$ cat config.mk
export PLATFORM = asap7
export DESIGN_NAME = dct_row_sequencer_flat
export DESIGN_NICKNAME = d
export VERILOG_FILES = /design/src/rtl/dct_pkg.sv /design/src/rtl/dct_row_sequencer_if.sv /design/src/rtl/dct_row_buf.sv /design/src/rtl/dct_row_sequencer.sv /design/src/flat_wrapper.sv
export SDC_FILE = /design/constraint.sdc
export NUM_CORES = 1
export LEC_CHECK = 0
export CORE_AREA = 2 2 23.6 18.4
export CORNER = TC
export CTS_CLUSTER_SIZE = 12
export DETAILED_ROUTE_END_ITERATION = 6
export DIE_AREA = 0 0 25.6 20.4
export DONT_BUFFER_PORTS = 1
export PLACE_DENSITY = 0.67
export REMOVE_ABC_BUFFERS = 1
export SLEW_MARGIN = 20
export SYNTH_ARGS = -nofsm -noshare
export SYNTH_HDL_FRONTEND = slang
export SYNTH_SLANG_ARGS = --single-unit
$ cat constraint.sdc
# times in ps, capacitances in fF
create_clock -name clk -period 420 [get_ports clk]
set_clock_uncertainty 5 [all_clocks]
set_input_delay 0 -clock clk [delete_from_list [all_inputs] [get_ports clk]]
set_output_delay 0 -clock clk [all_outputs]
set_load 0.5 [all_outputs]
$ cat src/rtl/dct_pkg.sv
// Shared definitions for the DCT row sequencer.
// Holds the default geometry (samples per row, sample width, result width),
// the sequencer state enumeration and the Q5.10 representation of 1.0.
package dct_pkg;

    localparam int N_DEF  = 8;
    localparam int DW_DEF = 15;
    localparam int OW_DEF = 18;

    // 1.0 in Q5.10 two's complement.
    localparam logic [14:0] Q5_10_ONE = 15'h0400;

    typedef enum logic [2:0] {
        FILL  = 3'd0,
        CLR   = 3'd1,
        ISSUE = 3'd2,
        WAIT  = 3'd3,
        OUT   = 3'd4
    } state_t;

endpackage

$ cat src/rtl/dct_row_sequencer_if.sv
// Bus bundle around the DCT row sequencer.
// Groups three links:
//   sample stream  : s_valid, s_ready, s_data            (source -> sequencer)
//   datapath drive : dp_clr, dp_en, dp_in, dp_o1..dp_o4  (sequencer <-> add_up)
//   result stream  : m_valid, m_ready, m_data0..m_data3  (sequencer -> sink)
// Modports:
//   master : the sequencer side
//   slave  : the environment (source, datapath and sink)
interface dct_row_sequencer_if
    import dct_pkg::*;
#(
    parameter int DW = DW_DEF,
    parameter int OW = OW_DEF
);

    logic          s_valid;
    logic          s_ready;
    logic [DW-1:0] s_data;

    logic          dp_clr;
    logic          dp_en;
    logic [DW-1:0] dp_in;
    logic [OW-1:0] dp_o1;
    logic [OW-1:0] dp_o2;
    logic [OW-1:0] dp_o3;
    logic [OW-1:0] dp_o4;

    logic          m_valid;
    logic          m_ready;
    logic [OW-1:0] m_data0;
    logic [OW-1:0] m_data1;
    logic [OW-1:0] m_data2;
    logic [OW-1:0] m_data3;

    modport master (
        input  s_valid, s_data,
        output s_ready,
        output dp_clr, dp_en, dp_in,
        input  dp_o1, dp_o2, dp_o3, dp_o4,
        output m_valid, m_data0, m_data1, m_data2, m_data3,
        input  m_ready
    );

    modport slave (
        output s_valid, s_data,
        input  s_ready,
        input  dp_clr, dp_en, dp_in,
        output dp_o1, dp_o2, dp_o3, dp_o4,
        input  m_valid, m_data0, m_data1, m_data2, m_data3,
        output m_ready
    );

endinterface

$ cat src/rtl/dct_row_buf.sv
// One-row sample buffer for the DCT row sequencer.
// N x DW register file, one synchronous write port and one asynchronous
// read port. Contents are deliberately not reset: a row is always fully
// rewritten before it is replayed.
// Ports:
//   clk   : rising-edge clock
//   we    : write enable
//   waddr : write index
//   wdata : write data
//   raddr : read index
//   rdata : read data (combinational from the storage registers)
module dct_row_buf
    import dct_pkg::*;
#(
    parameter int N  = N_DEF,
    parameter int DW = DW_DEF
)
(
    input  logic                 clk,
    input  logic                 we,
    input  logic [$clog2(N)-1:0] waddr,
    input  logic [DW-1:0]        wdata,
    input  logic [$clog2(N)-1:0] raddr,
    output logic [DW-1:0]        rdata
);

    logic [DW-1:0] mem_r [N];

    // Storage write port.
    always_ff @(posedge clk) begin
        if (we) begin
            mem_r[waddr] <= wdata;
        end
    end

    assign rdata = mem_r[raddr];

endmodule

$ cat src/rtl/dct_row_sequencer.sv
// Frame sequencer for the DCT add_up datapath.
// Collects one N-sample row from the sample stream, clears the datapath,
// replays the row one sample per clock, waits LAT cycles for the datapath
// results, captures them and offers them on the result stream.
// Ports:
//   clk    : rising-edge clock
//   rst    : asynchronous active-low reset
//   bus    : sample stream, datapath drive and result stream (master side)
//   busy   : high in every state except FILL
//   frames : completed result handshakes, modulo 256
// Every output is a flop; nothing combinational reaches an output from an input.
module dct_row_sequencer
    import dct_pkg::*;
#(
    parameter int N   = N_DEF,
    parameter int DW  = DW_DEF,
    parameter int OW  = OW_DEF,
    parameter int LAT = 2
)
(
    input  logic                clk,
    input  logic                rst,
    dct_row_sequencer_if.master bus,
    output logic                busy,
    output logic [7:0]          frames
);

    localparam int AW = $clog2(N);
    localparam int LW = (LAT > 1) ? $clog2(LAT) : 1;

    state_t          state_r;
    logic [AW-1:0]   wcnt_r;
    logic [AW-1:0]   rcnt_r;
    logic [LW-1:0]   lcnt_r;
    logic            s_ready_r;
    logic            dp_clr_r;
    logic            dp_en_r;
    logic [DW-1:0]   dp_in_r;
    logic            m_valid_r;
    logic [OW-1:0]   m_data0_r;
    logic [OW-1:0]   m_data1_r;
    logic [OW-1:0]   m_data2_r;
    logic [OW-1:0]   m_data3_r;
    logic            busy_r;
    logic [7:0]      frames_r;

    logic            we_s;
    logic [AW-1:0]   raddr_s;
    logic [DW-1:0]   rdata_s;

    // A sample is written only while FILL is offering s_ready.
    assign we_s = (state_r == FILL) & s_ready_r & bus.s_valid;

    // Read address runs one ahead of rcnt so dp_in_r can be loaded with the
    // next sample at the same edge rcnt advances; CLR preloads sample 0.
    always_comb begin
        if (state_r == ISSUE) begin
            raddr_s = rcnt_r + AW'(1);
        end else begin
            raddr_s = '0;
        end
    end

    dct_row_buf #(
        .N  (N),
        .DW (DW)
    ) u_buf (
        .clk   (clk),
        .we    (we_s),
        .waddr (wcnt_r),
        .wdata (bus.s_data),
        .raddr (raddr_s),
        .rdata (rdata_s)
    );

    // Sequencer FSM, counters and all registered outputs.
    always_ff @(posedge clk or negedge rst) begin
        if (!rst) begin
            state_r   <= FILL;
            wcnt_r    <= '0;
            rcnt_r    <= '0;
            lcnt_r    <= '0;
            s_ready_r <= 1'b0;
            dp_clr_r  <= 1'b0;
            dp_en_r   <= 1'b0;
            dp_in_r   <= '0;
            m_valid_r <= 1'b0;
            m_data0_r <= '0;
            m_data1_r <= '0;
            m_data2_r <= '0;
            m_data3_r <= '0;
            busy_r    <= 1'b0;
            frames_r  <= 8'd0;
        end else begin
            case (state_r)
                FILL: begin
                    s_ready_r <= 1'b1;
                    busy_r    <= 1'b0;
                    dp_clr_r  <= 1'b0;
                    dp_en_r   <= 1'b0;
                    dp_in_r   <= '0;
                    if (we_s) begin
                        if (wcnt_r == AW'(N - 1)) begin
                            // Row complete: drop s_ready and pulse the clear.
                            wcnt_r    <= '0;
                            s_ready_r <= 1'b0;
                            dp_clr_r  <= 1'b1;
                            busy_r    <= 1'b1;
                            state_r   <= CLR;
                        end else begin
                            wcnt_r <= wcnt_r + AW'(1);
                        end
                    end
                end
                CLR: begin
                    dp_clr_r <= 1'b0;
                    dp_en_r  <= 1'b1;
                    dp_in_r  <= rdata_s;
                    rcnt_r   <= '0;
                    state_r  <= ISSUE;
                end
                ISSUE: begin
                    if (rcnt_r == AW'(N - 1)) begin
                        dp_en_r <= 1'b0;
                        dp_in_r <= '0;
                        rcnt_r  <= '0;
                        lcnt_r  <= '0;
                        state_r <= WAIT;
                    end else begin
                        rcnt_r  <= rcnt_r + AW'(1);
                        dp_in_r <= rdata_s;
                    end
                end
                WAIT: begin
                    if (lcnt_r == LW'(LAT - 1)) begin
                        // Datapath results are settled on this cycle.
                        m_data0_r <= bus.dp_o1;
                        m_data1_r <= bus.dp_o2;
                        m_data2_r <= bus.dp_o3;
                        m_data3_r <= bus.dp_o4;
                        m_valid_r <= 1'b1;
                        lcnt_r    <= '0;
                        state_r   <= OUT;
                    end else begin
                        lcnt_r <= lcnt_r + LW'(1);
                    end
                end
                OUT: begin
                    if (bus.m_ready) begin
                        m_valid_r <= 1'b0;
                        frames_r  <= frames_r + 8'd1;
                        s_ready_r <= 1'b1;
                        busy_r    <= 1'b0;
                        state_r   <= FILL;
                    end
                end
                default: begin
                    // Unreachable encoding: park safely in FILL.
                    state_r   <= FILL;
                    wcnt_r    <= '0;
                    rcnt_r    <= '0;
                    lcnt_r    <= '0;
                    s_ready_r <= 1'b0;
                    dp_clr_r  <= 1'b0;
                    dp_en_r   <= 1'b0;
                    dp_in_r   <= '0;
                    m_valid_r <= 1'b0;
                    busy_r    <= 1'b0;
                end
            endcase
        end
    end

    assign bus.s_ready = s_ready_r;
    assign bus.dp_clr  = dp_clr_r;
    assign bus.dp_en   = dp_en_r;
    assign bus.dp_in   = dp_in_r;
    assign bus.m_valid = m_valid_r;
    assign bus.m_data0 = m_data0_r;
    assign bus.m_data1 = m_data1_r;
    assign bus.m_data2 = m_data2_r;
    assign bus.m_data3 = m_data3_r;
    assign busy        = busy_r;
    assign frames      = frames_r;

endmodule

$ cat src/flat_wrapper.sv
// flat-port wrapper written by rule: the top's interface ports become plain ports
module dct_row_sequencer_flat import dct_pkg::*;
#(
    parameter int N   = N_DEF,
    parameter int DW  = DW_DEF,
    parameter int OW  = OW_DEF,
    parameter int LAT = 2
)
  (clk, rst, busy, frames, bus_s_valid, bus_s_data, bus_s_ready, bus_dp_clr, bus_dp_en, bus_dp_in, bus_dp_o1, bus_dp_o2, bus_dp_o3, bus_dp_o4, bus_m_valid, bus_m_data0, bus_m_data1, bus_m_data2, bus_m_data3, bus_m_ready);
  dct_row_sequencer_if #(.DW(DW), .OW(OW)) bus_i ();
  input  logic clk;
  input  logic rst;
  output logic busy;
  output logic [7:0] frames;
  input wire logic [$bits(bus_i.s_valid)-1:0] bus_s_valid;
  input wire logic [$bits(bus_i.s_data)-1:0] bus_s_data;
  output wire logic [$bits(bus_i.s_ready)-1:0] bus_s_ready;
  output wire logic [$bits(bus_i.dp_clr)-1:0] bus_dp_clr;
  output wire logic [$bits(bus_i.dp_en)-1:0] bus_dp_en;
  output wire logic [$bits(bus_i.dp_in)-1:0] bus_dp_in;
  input wire logic [$bits(bus_i.dp_o1)-1:0] bus_dp_o1;
  input wire logic [$bits(bus_i.dp_o2)-1:0] bus_dp_o2;
  input wire logic [$bits(bus_i.dp_o3)-1:0] bus_dp_o3;
  input wire logic [$bits(bus_i.dp_o4)-1:0] bus_dp_o4;
  output wire logic [$bits(bus_i.m_valid)-1:0] bus_m_valid;
  output wire logic [$bits(bus_i.m_data0)-1:0] bus_m_data0;
  output wire logic [$bits(bus_i.m_data1)-1:0] bus_m_data1;
  output wire logic [$bits(bus_i.m_data2)-1:0] bus_m_data2;
  output wire logic [$bits(bus_i.m_data3)-1:0] bus_m_data3;
  input wire logic [$bits(bus_i.m_ready)-1:0] bus_m_ready;
  assign bus_i.s_valid = bus_s_valid;
  assign bus_i.s_data = bus_s_data;
  assign bus_s_ready = bus_i.s_ready;
  assign bus_dp_clr = bus_i.dp_clr;
  assign bus_dp_en = bus_i.dp_en;
  assign bus_dp_in = bus_i.dp_in;
  assign bus_i.dp_o1 = bus_dp_o1;
  assign bus_i.dp_o2 = bus_dp_o2;
  assign bus_i.dp_o3 = bus_dp_o3;
  assign bus_i.dp_o4 = bus_dp_o4;
  assign bus_m_valid = bus_i.m_valid;
  assign bus_m_data0 = bus_i.m_data0;
  assign bus_m_data1 = bus_i.m_data1;
  assign bus_m_data2 = bus_i.m_data2;
  assign bus_m_data3 = bus_i.m_data3;
  assign bus_i.m_ready = bus_m_ready;
  dct_row_sequencer #(.N(N), .DW(DW), .OW(OW), .LAT(LAT)) u_core (.clk(clk), .rst(rst), .bus(bus_i), .busy(busy), .frames(frames));
endmodule
$ cat asap7_excerpts/config.mk
# Some lines of asap7/config.mk
# A value set with ?= is a default, which the design's own settings replace.
export DONT_USE_CELLS          = *x1p*_ASAP7* *xp*_ASAP7*
export DONT_USE_CELLS          += SDF* ICG*
export IO_PLACER_H             ?= M4
export IO_PLACER_V             ?= M5
export MIN_ROUTING_LAYER       ?= M2
export MIN_CLK_ROUTING_LAYER   ?= M4
export MAX_ROUTING_LAYER       ?= M7
$ cat asap7_excerpts/tech.lef
# Some lines of asap7/lef/asap7_tech_1x_201209.lef
LAYER M1
  TYPE ROUTING ;
  DIRECTION VERTICAL ;
  PITCH 0.036 ;
  WIDTH 0.018 ;
END M1
LAYER M2
  TYPE ROUTING ;
  DIRECTION HORIZONTAL ;
  WIDTH 0.018 ;
  PITCH 0.045 0.036 ;
END M2
LAYER M3
  TYPE ROUTING ;
  DIRECTION VERTICAL ;
  PITCH 0.036 ;
  WIDTH 0.018 ;
END M3
LAYER M4
  TYPE ROUTING ;
  DIRECTION HORIZONTAL ;
  PITCH 0.048 ;
  WIDTH 0.024 ;
END M4
LAYER M5
  TYPE ROUTING ;
  DIRECTION VERTICAL ;
  PITCH 0.048 ;
  WIDTH 0.024 ;
END M5
LAYER M6
  TYPE ROUTING ;
  DIRECTION HORIZONTAL ;
  PITCH 0.064 ;
  WIDTH 0.032 ;
END M6
LAYER M7
  TYPE ROUTING ;
  DIRECTION VERTICAL ;
  PITCH 0.064 ;
  WIDTH 0.032 ;
  TYPE ROUTING ;
  DIRECTION VERTICAL ;
END M7
# Some lines of asap7/lef/asap7sc7p5t_28_R_1x_220121a.lef
SITE asap7sc7p5t
  CLASS CORE ;
  SIZE 0.054 BY 0.270 ;
END asap7sc7p5t
$ cat asap7_excerpts/setRC.tcl
# Some lines of asap7/setRC.tcl
# kohm/um and fF/um, for estimates until the routed wires are extracted.
set_layer_rc -layer M2 -resistance 4.62311E-02 -capacitance 1.84542E-01
set_layer_rc -layer M3 -resistance 3.63251E-02 -capacitance 1.53955E-01
set_layer_rc -layer M4 -resistance 2.03083E-02 -capacitance 1.89434E-01
set_layer_rc -layer M5 -resistance 1.93005E-02 -capacitance 1.71593E-01
set_layer_rc -layer M6 -resistance 1.18619E-02 -capacitance 1.76146E-01
set_layer_rc -layer M7 -resistance 1.25311E-02 -capacitance 1.47030E-01
set_wire_rc -signal -resistance 3.23151E-02 -capacitance 1.73323E-01
set_wire_rc -clock -resistance 5.13971E-02 -capacitance 1.44549E-01
$ cat asap7_excerpts/cells.lib
/* An excerpt, not the whole library; the values are those that the flow read. Cells: for some kinds
   of gate, the type with the most total area after synthesis of run 1. Some cells of the worst
   setup path after layout of run 1 are included. Some of that path's arcs have their delay table,
   with only the index points near the path's slews and loads. Where several tables fit an arc's
   edges, the slowest sets its delay; tables that set no delay on this path are left out. Units and
   nominal conditions, the same in each file, are given once. Other cells, attributes and tables are
   omitted. */
/* asap7/lib/NLDM/asap7sc7p5t_AO_RVT_TT_nldm_211120.lib.gz */
library (asap7sc7p5t_AO_RVT_TT_nldm_211120) {
  delay_model : table_lookup;
  capacitive_load_unit (1,ff);
  leakage_power_unit : "1pW";
  time_unit : "1ps";
  voltage_unit : "1V";
  nom_temperature : 25;
  nom_voltage : 0.7;
  operating_conditions (PVT_0P7V_25C) {
    process : 1;
    temperature : 25;
    voltage : 0.7;
  }
  lu_table_template (delay_template_7x7_x1) {
    variable_1 : input_net_transition;
    variable_2 : total_output_net_capacitance;
  }
  cell (AO21x1_ASAP7_75t_R) {
    area : 0.08748;
    leakage_power () {
      value : 121.333;
    }
    pin (Y) {
      direction : output;
      function : "(A1 * A2) + (B)";
      timing () {
        related_pin : "B";
        timing_sense : positive_unate;
        timing_type : combinational;
        when : "(!A1 * A2)";
        cell_rise (delay_template_7x7_x1) {
          index_1 ("20, 40, 80");
          index_2 ("1.44, 2.88");
          values ( \
            "21.5831, 27.4473", \
            "25.7789, 31.7062", \
            "31.4882, 37.377" \
          );
        }
      }
    }
    pin (A1) {
      direction : input;
      capacitance : 0.556025;
      rise_capacitance : 0.556025;
      fall_capacitance : 0.547479;
    }
    pin (A2) {
      direction : input;
      capacitance : 0.57002;
      rise_capacitance : 0.57002;
      fall_capacitance : 0.56961;
    }
    pin (B) {
      direction : input;
      capacitance : 0.570737;
      rise_capacitance : 0.56451;
      fall_capacitance : 0.570737;
    }
  }
}
/* asap7/lib/NLDM/asap7sc7p5t_INVBUF_RVT_TT_nldm_220122.lib.gz */
library (asap7sc7p5t_INVBUF_RVT_TT_nldm_211120) {
  lu_table_template (delay_template_7x7_x1) {
    variable_1 : input_net_transition;
    variable_2 : total_output_net_capacitance;
  }
  cell (BUFx2_ASAP7_75t_R) {
    area : 0.0729;
    pin (Y) {
      direction : output;
      function : "A";
      timing () {
        related_pin : "A";
        timing_sense : positive_unate;
        timing_type : combinational;
        cell_rise (delay_template_7x7_x1) {
          index_1 ("5, 10, 20, 40, 80");
          index_2 ("1.44, 2.88");
          values ( \
            "17.1391, 20.4947", \
            "18.9382, 22.2233", \
            "22.2077, 25.515", \
            "27.6291, 31.04", \
            "34.9755, 38.488" \
          );
        }
      }
    }
    pin (A) {
      direction : input;
      capacitance : 0.534279;
      rise_capacitance : 0.534279;
      fall_capacitance : 0.53423;
    }
  }
}
/* asap7/lib/NLDM/asap7sc7p5t_SEQ_RVT_TT_nldm_220123.lib */
library (asap7sc7p5t_SEQ_RVT_TT_nldm_220123) {
  lu_table_template (delay_template_7x7) {
    variable_1 : input_net_transition;
    variable_2 : total_output_net_capacitance;
  }
  cell (DFFASRHQNx1_ASAP7_75t_R) {
    area : 0.37908;
    leakage_power () {
      value : 288.555;
    }
    pin (QN) {
      direction : output;
      function : "IQN";
      timing () {
        related_pin : "CLK";
        timing_sense : non_unate;
        timing_type : rising_edge;
        cell_rise (delay_template_7x7) {
          index_1 ("5, 10, 20, 40");
          index_2 ("2.88, 5.76, 11.52, 23.04");
          values ( \
            "65.0016, 79.1087, 103.387, 149.391", \
            "66.7304, 80.8384, 105.117, 151.12", \
            "70.0939, 84.197, 108.496, 154.343", \
            "75.668, 89.7751, 114.05, 160.054" \
          );
        }
      }
    }
    pin (CLK) {
      direction : input;
      capacitance : 0.462899;
      rise_capacitance : 0.462899;
      fall_capacitance : 0.461096;
    }
    pin (D) {
      direction : input;
      capacitance : 0.561679;
      rise_capacitance : 0.561679;
      fall_capacitance : 0.558755;
    }
    pin (RESETN) {
      direction : input;
      capacitance : 0.73979;
      rise_capacitance : 0.73979;
      fall_capacitance : 0.737324;
    }
    pin (SETN) {
      direction : input;
      capacitance : 1.07945;
      rise_capacitance : 1.07724;
      fall_capacitance : 1.07945;
    }
    ff (IQN,IQNN) {
      clear : "!SETN";
      clocked_on : "CLK";
      next_state : "!D";
      preset : "!RESETN";
    }
  }
}
/* asap7/lib/NLDM/asap7sc7p5t_SIMPLE_RVT_TT_nldm_211120.lib.gz */
library (asap7sc7p5t_SIMPLE_RVT_TT_nldm_211120) {
  lu_table_template (delay_template_7x7_x1) {
    variable_1 : input_net_transition;
    variable_2 : total_output_net_capacitance;
  }
  cell (NAND2x1_ASAP7_75t_R) {
    area : 0.08748;
    pin (Y) {
      direction : output;
      function : "(!A) + (!B)";
      timing () {
        related_pin : "B";
        timing_sense : negative_unate;
        timing_type : combinational;
        cell_rise (delay_template_7x7_x1) {
          index_1 ("40, 80");
          index_2 ("1.44, 2.88");
          values ( \
            "22.5123, 29.8862", \
            "30.6965, 40.686" \
          );
        }
      }
    }
    pin (A) {
      direction : input;
      capacitance : 0.990183;
      rise_capacitance : 0.990183;
      fall_capacitance : 0.953971;
    }
    pin (B) {
      direction : input;
      capacitance : 0.990331;
      rise_capacitance : 0.988843;
      fall_capacitance : 0.990331;
    }
  }
  cell (NOR2x1_ASAP7_75t_R) {
    area : 0.08748;
    leakage_power () {
      value : 82.0628;
    }
    pin (Y) {
      direction : output;
      function : "(!A * !B)";
    }
    pin (A) {
      direction : input;
      capacitance : 1.00136;
      rise_capacitance : 0.963743;
      fall_capacitance : 1.00136;
    }
    pin (B) {
      direction : input;
      capacitance : 1.01718;
      rise_capacitance : 1.01718;
      fall_capacitance : 1.01471;
    }
  }
}
Use of the excerpt's cells after synthesis of run 1
Instances and area
  DFFASRHQNx1: count 110, area 41.699 um^2
  AO21x1: count 220, area 19.246 um^2
  NOR2x1: count 166, area 14.522 um^2
  BUFx2: count 62, area 4.520 um^2
  NAND2x1: count 41, area 3.587 um^2
  types not in the excerpt (32): count 501, area 71.515 um^2
  total: count 1100, area 155.087 um^2

Cell delays on the worst setup path of the routed design of run 1
With extracted wires. A load is pins plus wire; the timer also models wire resistance, so a delay can differ from the table's value at that load.
Launch
  path kind: register to register
  launch clock arrival: 88.7 ps
Arcs
  DFFASRHQNx1: arc CLK->QN, transitions rise->rise, wire delay to the input 0.0 ps, input slew 13.0 ps, fanout 7, load 6.22 fF, cell delay 83.5 ps
  BUFx3: arc A->Y, transitions rise->rise, wire delay to the input 0.4 ps, input slew 68.8 ps, fanout 10, load 8.70 fF, cell delay 41.1 ps
  NOR2x1: arc B->Y, transitions rise->fall, wire delay to the input 0.8 ps, input slew 32.1 ps, fanout 4, load 3.49 fF, cell delay 25.6 ps
  NAND2x1: arc B->Y, transitions fall->rise, wire delay to the input 0.3 ps, input slew 44.7 ps, fanout 2, load 2.78 fF, cell delay 30.6 ps
  NOR2x2: arc B->Y, transitions rise->fall, wire delay to the input 0.2 ps, input slew 40.1 ps, fanout 2, load 2.19 fF, cell delay 17.6 ps
  BUFx10: arc A->Y, transitions fall->fall, wire delay to the input 0.2 ps, input slew 26.4 ps, fanout 113, load 104.82 fF, cell delay 43.8 ps
  NOR2x1: arc B->Y, transitions fall->rise, wire delay to the input 57.7 ps, input slew 194.0 ps, fanout 1, load 1.64 fF, cell delay 37.7 ps
  AO21x1: arc B->Y, transitions rise->rise, wire delay to the input 0.3 ps, input slew 51.0 ps, fanout 1, load 1.59 fF, cell delay 27.9 ps
  BUFx2: arc A->Y, transitions rise->rise, wire delay to the input 0.3 ps, input slew 21.8 ps, fanout 1, load 0.88 fF, cell delay 21.4 ps
  BUFx2: arc A->Y, transitions rise->rise, wire delay to the input 0.1 ps, input slew 8.5 ps, fanout 1, load 1.30 fF, cell delay 18.0 ps
At the end point
  arrival time: 496.4 ps
  required time: 481.5 ps
  slack: -14.9 ps

==> metrics.md, run 1 <==
| Metric | Value |
|---|---|
| Outcome | finished with violations |
| Failing checks | setup timing |
| Clk buf depth | 3 |
| Sequential fraction of the synthesis area | 0.495 |
| Final Hold Viols | 0 |
| Ys async rst share | 0.478 |
| TritonRoute pass-1 iters | 4 |
| Largest net degree at the start of global routing | 114 |
| Io pins | 191 |
| Cell count after placement | 1264 |
| Commonest non-fill, non-tap cells in the layout | BUFx2 (569), AO21x1 (220), NOR2x1 (166), DFFHQNx1 (120) |
| FF-to-FF Start | u_core.state_r[1]$_DFFE_PN0P_ |
| Wirelength per Cell | 2.44 um |
| Slew Limit Fails | 0 |
| Crit path from | u_core.state_r[1]$_DFFE_PN0P_ |
| Number of global-route vias before repair | 10300 |
| Post-Synthesis Cells | 1100 |
| Die Ht | 20.4 um |
| # fillers | about 1600 |
| Final period util | 1.04 |
| Rows | 60 |
| Core Box Area | around 350 sq um |
| Slew headroom | 0.330 |
| DRT Wirelength | 4540 um |
| Via Count | 13200 |
| H-tree depth | 1 |
| Commonest non-fill, non-tap cell in the layout | BUFx2 |
| Max incr delay on CP | 83 ps |
| Die width | between 20 and 30 um |
| Crit path kind | flop to flop |
| Gr usage total | 0.0843 |
| Crit-path max FO | ~110 |
| Initial Utilization | 0.444 |
| Startpoint types | flop |
| Peak supply drop | 7.31 mV |
| PortBufs | 0 |
| Crit-path slowest cell | DFFASRHQNx1 |
| Final setup viols | 4 |
| Post-DP HPWL | 2350 um |
| Worst EP required | 482 ps |
| Reg clk slew, reported paths | 13 ps |
| Syn_area_per_cell | 0.141 sq um |
| Non-Filler Instances | about 1900 |
| CTS Sinks | 230 |
| # DRC | 0 |
| First-pass GRT wire length | roughly 5700 um |
| Worst EP arrival | 496 ps |
| Post-synth top area cell | DFFASRHQNx1 |
| Post-synthesis cell area | 155 sq um |
| Routability cong. | ~0.55 |
| R2R cell count | 9 |
| Later-pin clock latency in the skew report | between 90 and 100 ps |
| Share of cells above drive strength 1 | 0.411 |
| Leak Pwr | 0.160 uW |
| Yosys cell types | 37 |
| Global route overflow | 0 |
| Die area | between 500 and 600 sq um |
| Synth top area share | 0.269 |
| Crit path cell chain | BUFx3, NOR2x1, NAND2x1, NOR2x2, BUFx10, NOR2x1, AO21x1, BUFx2, BUFx2 |
| Layout area overhead | 34.1% |
| Crit path capture type | flop |
| Pwr Density | 17500 mW/mm^2 |
| Setup ws final | -14.9 ps |
| #FFs+latches synth | 230 |
| Final min period | 435 ps |
| Top FF cell, synth | DFFHQNx1 |
| Final net count | 1814 |
| Clock root buffer | BUFx8 |
| Hold-fix buffers at CTS | 263 |
| Drt first-iter violations | 314 |
| Diode count | 0 |
| Yosys warns | 1 |
| Number of max-cap violations | 0 |
| Setup Slack @ Placement | between 40 and 50 ps |
| Crit path to | u_core.bus.m_data1[17]$_DFFE_PN0P_ |
| Antenna-violating nets left | 0 |
| Reg-to-Reg End | u_core.bus.m_data1[17]$_DFFE_PN0P_ |
| HP Class | input port to flop |
| Post-CTS Setup Inserts | 0 |
| Via density | 7.12 |
| Reg2reg setup slack | -15 ps |
| CTS tree | built |
| Worst slew pin tran | 214 ps |
| TritonCTS buffer count | 23 |
| Top post-synthesis cells by area | DFFASRHQNx1 (27%), DFFHQNx1 (23%), AO21x1 (12%) |
| Fmax | 2300 MHz |
-- worst min-delay path by stage --
stage | startpoint | endpoint | slack [ps] | cells after the start
6_report | bus_s_valid | u_core.wcnt_r[1]$_DFFE_PN0P_ | 1 | 5
5_1_grt | bus_s_valid | u_core.wcnt_r[1]$_DFFE_PN0P_ | 0.3 | 5
4_1_cts | bus_dp_o1[6] | u_core.bus.m_data0[6]$_DFFE_PN0P_ | -60 | 3
3_3_place_gp | rst | u_core.bus.m_data0[11]$_DFFE_PN0P_ | -23 | 0
2_1_floorplan | rst | u_core.bus.dp_clr$_DFFE_PN0N_ | -26 | 0
3_5_place_dp | rst | u_core.bus.m_data0[11]$_DFFE_PN0P_ | -23 | 0
-- registers in the layout, indices dropped and copies added, names as in the netlist --
name / flops
u_core.u_buf.mem_r: 120
u_core.state_r: 3
u_core.busy: 1
u_core.bus.m_data1: 18
u_core.frames: 8
u_core.wcnt_r: 3
u_core.bus.m_valid: 1
u_core.bus.m_data0: 18
u_core.bus.m_data2: 18
u_core.bus.m_data3: 18
u_core.rcnt_r: 3
u_core.bus.s_ready: 1
u_core.lcnt_r: 1
u_core.bus.dp_en: 1
u_core.bus.dp_in: 15
u_core.bus.dp_clr: 1
-- layout make-up --
| class | instances | area [sq um] | area share |
|---|---|---|---|
| Sequential cell | 230 | 76.7 | 0.369 |
| Multi-Input combinational cell | 668 | 66.4 | 0.319 |
| Timing Repair Buffer | 579 | 43.2 | 0.208 |
| Clock buffer | 40 | 8.18 | 0.0393 |
| Inverter | 111 | 4.88 | 0.0235 |
| Tie cell | 110 | 4.81 | 0.0231 |
| Tap cell | 120 | 3.50 | 0.0168 |
| Clock inverter | 1 | 0.321 | 0.00154 |
-- logic make-up after synthesis --
| logic type | count (synthesis) | share of synthesized area |
|---|---|---|
| buffers and inverters | 201 | 0.0773 |
| other | 1 | 0.000282 |
| AND/OR/NAND/NOR | 313 | 0.188 |
| AO/OA/AOI/OAI | 348 | 0.232 |
| flip-flops | 230 | 0.495 |
| XOR/XNOR | 7 | 0.00752 |
-- metrics by stage --
stage	cell area, sq um	utilization	hold WS [ps]	total power, uW	setup TNS, ps
floorplan	153	-	-26.2	2360	-36770
global placement	159	0.455	-22.9	2550	0
detailed placement	159	0.455	-22.8	2560	0
CTS	187	0.535	-59.8	3390	0
global route	208	0.596	0.289	3760	-43.6
finish	208	0.596	1.33	3640	-27.2
-- worst max-delay path: cells and delay by family (launching register included) --
family | cells | cell delay, ps
DFF | 1 | 83
and+or+nand+nor | 4 | 112
AOI/OAI and AO/OA | 1 | 28
buffers and inverters | 4 | 124
-- cell usage after synthesis (2+ instances only) --
cell type	count
AND2x2	10
OR4x1	6
BUFx2	62
XNOR2x2	3
AND4x1	35
AOI21x1	4
AO221x1	16
NOR2x1	166
BUFx6f	2
AND5x1	32
XNOR2x1	3
OR5x1	3
AND3x1	10
AO22x1	2
INVx1	110
BUFx3	25
AO32x1	7
DFFASRHQNx1	110
OA211x2	14
AO21x1	220
NAND2x1	41
DFFHQNx1	120
OA21x2	47
OR3x1	7
AO211x2	15
OAI21x1	19
-- report_power, final --
part | switching (uW) | internal [uW] | leakage (uW)
registers | 228 | 1090 | 0.0452
logic | 768 | 910 | 0.103
clock network | 256 | 390 | 0.0123
total | 1250 | 2390 | 0.160
-- metal layers --
layer | vias up | wire (um) | GRT usage | share of wire
M3 | 1064 | 2230 | 0.169 | 0.49
M7 | - | 0 | 0 | 0
M1 | 4877 | - | - | -
M6 | 0 | 0 | 0 | 0
M2 | 7052 | 1520 | 0.200 | 0.34
M5 | 0 | 315 | 0.0230 | 0.069
M4 | 248 | 464 | 0.0191 | 0.10
No activity file was read; power rests on OpenSTA's default activity.
==> run 2: changes to the inputs <==
- CAP_MARGIN: unset -> 20
- clock period: 420 -> 435 ps (I/O delays scaled with it)
==> run 2 against run 1 <==
  * The flow still finishes with violations (setup timing)
  * Combinational power about the same
  * Clock power down 3.3%
  * Utilization about the same
  * Hold slack better by 3.2 ps
  * Critical path depth rose by 1
  * First-iteration DRC count increased by 33%
  * Die area did not move
  * Sequential power is 4% lower
  * Register-to-register slack worse by 6 ps
  * Flip-flop and latch count unchanged
  * Global-route usage rose by 0.14 points
  * Clock-buffer cell count shrank 1
  * Critical path type unchanged
  * Critical endpoint is now u_core.bus.m_data2[2]$_DFFE_PN0P_
  * Highest routed layer unchanged
==> metrics.md, run 2 (same netlist as run 1, synthesis figures left out) <==
| Metric | Value |
|---|---|
| Sequential power share | 0.352 (-0.010) |
| Comb pwr share | 0.474 (+0.014) |
| Core Box Area | 349 sq um (unchanged) |
| Crit path kind | flop to flop |
| M3 GRT Util | 0.169 (about the same) |
| Final min period | 456 ps (+20.9 ps) |
| Fmax | 2190 MHz (-4.6%) |
| Max reg flops | 120 (unchanged) |
| Sw frac | 0.343 (about the same) |
| PortBufs | 0 (unchanged) |
| CTS Sinks | 230 (unchanged) |
| GR Util M2 | 0.204 (+0.00399) |
| Worst slew pin tran | 282 ps (+67.4 ps) |
| Worst EP arrival | 522 ps (+25 ps) |
| Slew headroom | 0.119 (-0.211) |
| Layer with the highest usage | M2 |
| FF-to-FF Start | u_core.state_r[1]$_DFFE_PN0P_ |
| Io pins | 191 (unchanged) |
| Sum Neg Setup Slack | -147 ps (-120 ps) |
| Later-pin clock latency in the skew report | 91 ps (about the same) |
| Layout area overhead | 34.1% (about the same) |
| Reg clk slew, reported paths | 14 ps (about the same) |
| Crit-path max FO | 112 (-0.88%) |
| Commonest non-fill, non-tap cells in the layout | BUFx2 (571), AO21x1 (220), NOR2x1 (166), DFFHQNx1 (120) |
| Number of global-route vias before repair | 10300 (+0.17%) |
| Diode count | 0 (unchanged) |
| First-pass GRT wire length | 5820 um (+1.4%) |
| Crit path capture type | flop |
| Number of max-cap violations | 0 (unchanged) |
| Reg2reg setup slack | -21 ps (-6 ps) |
| Routability cong. | 0.549 (unchanged) |
| HP Class | input port to async pin |
| Top reg by flops | u_core.u_buf.mem_r |
| Failing checks | setup timing |
| Crit path from | u_core.state_r[1]$_DFFE_PN0P_ |
| Global route overflow | 0 (unchanged) |
| Peak supply drop | 8.46 mV (+16%) |
| Total power | 3600 uW (-1.1%) |
| Clk buf depth | 3 (unchanged) |
| Internal | 2370 uW (-1.1%) |
| Die Ht | 20.4 um (unchanged) |
| Outcome | finished with violations |
| Startpoint types | flop |
| Via density | 7.23 (+1.6%) |
| Largest net degree at the start of global routing | 113 (-0.88%) |
| TritonCTS buffer count | 23 (unchanged) |
| DRT Wirelength | 4610 um (+1.7%) |
| Post-DP HPWL | 2340 um (-0.26%) |
| Die area | 522 sq um (unchanged) |
| Antenna-violating nets left | 0 (unchanged) |
| Commonest non-fill, non-tap cell in the layout | BUFx2 |
| R2R cell count | 10 (+1) |
| Initial Utilization | 0.444 (unchanged) |
| Clock root buffer | BUFx8 |
| Pwr Density | 17300 mW/mm^2 (-1.1%) |
| Rows | 60 (unchanged) |
| Crit path to | u_core.bus.m_data2[2]$_DFFE_PN0P_ |
| NetSw | 1240 uW (-1.1%) |
| Final period util | 1.05 (+0.0124) |
| Gr usage total | 0.0857 (+0.00141) |
| Die width | 25.6 um (unchanged) |
| Drt first-iter violations | 419 (+33%) |
| Final core occ | 0.596 (about the same) |
| Clock Power Share | 0.173 (-0.004) |
| Setup ws final | -20.9 ps (-5.94 ps) |
| CTS tree | built |
| Leak Pwr | 0.160 uW (+0.14%) |
| H-tree depth | 1 (unchanged) |
| Reg-to-Reg End | u_core.bus.m_data2[2]$_DFFE_PN0P_ |
| TritonRoute pass-1 iters | 4 (unchanged) |
| M4 GRT Util | 0.0235 (+0.00438) |
| Via Count | 13400 (+1.6%) |
| Worst EP required | 501 ps (+19 ps) |
| Final Hold Viols | 0 (unchanged) |
| Wirelength per Cell | 2.48 um (+1.7%) |
| Final setup viols | 24 (+20) |
| Setup Slack @ Placement | 71.9 ps (+30.6 ps) |
| Share of cells above drive strength 1 | 0.411 (unchanged) |
| Final net count | 1815 (+0.055%) |
| Slew Limit Fails | 0 (unchanged) |
| # DRC | 0 (unchanged) |
==> run 2: through the flow <==
stage | hold slack, ps | cells | area (sq um)
global route | 3.95 | 1859 | 208
finish | 4.53 | 1859 | 208
CTS | -60.2 | 1565 | 187
global placement | -23.2 | 1262 | 159
detailed placement | -23.1 | 1262 | 159
floorplan | -26.2 | 1119 | 153
==> run 2: what timing repair did <==
| item | CTS | global route |
|---|---|---|
| endpoints found under the hold margin | 316 | 78 |
| hold buffers | 263 | 294 |
| endpoints found under the setup margin | 0 | 0 |
| setup buffers | 0 | 0 |
==> run 2: how the worst min path moves through the flow <==
| stage | to | slack, ps | cells after the start |
|---|---|---|---|
| after floorplan | u_core.bus.dp_clr$_DFFE_PN0N_ | -26 | 0 |
| after global placement | u_core.bus.m_data0[12]$_DFFE_PN0P_ | -23 | 0 |
| after detailed placement | u_core.bus.m_data1[17]$_DFFE_PN0P_ | -23 | 0 |
| after CTS | u_core.bus.m_data3[7]$_DFFE_PN0P_ | -60 | 3 |
| after global routing | u_core.state_r[2]$_DFFE_PN0P_ | 4 | 7 |
| final | u_core.bus.m_data2[0]$_DFFE_PN0P_ | 5 | 6 |
==> run 2: routing by layer <==
metal / up-vias / wire, um
M4: 217 / 483
M5: 0 / 269
M1: 4879 / -
M2: 7294 / 1570
M3: 1058 / 2290
M7: - / 0
M6: 0 / 0
==> run 2: cell type report <==
cell class,instances,area (sq um)
inverters,111,4.88
fillers,1579,141
multi-input cells,668,66.4
flip-flops and latches,230,76.7
repair buffers,580,43.3
clock inverters,1,0.321
clock buffers,39,8.11
tie cells,110,4.81
well taps,120,3.50
==> run 2: power groups by stage <==
stage          logic [uW]  clock network, uW  registers, uW
6_report             1710                625           1270
5_1_grt              1780                649           1280
4_1_cts              1400                626           1260
3_5_place_dp         1200                  0           1270
3_3_place_gp         1190                  0           1270
2_1_floorplan         993                  0           1280
==> run 2: critical path, stage by stage, from the launching register on <==
cell         delay, ps
DFFASRHQNx1         83
BUFx3               41
NOR2x1              26
NAND2x1             31
NOR2x2              17
BUFx10              39
NOR2x1              40
AO21x1              27
BUFx2               21
BUFx2               16
BUFx2               17
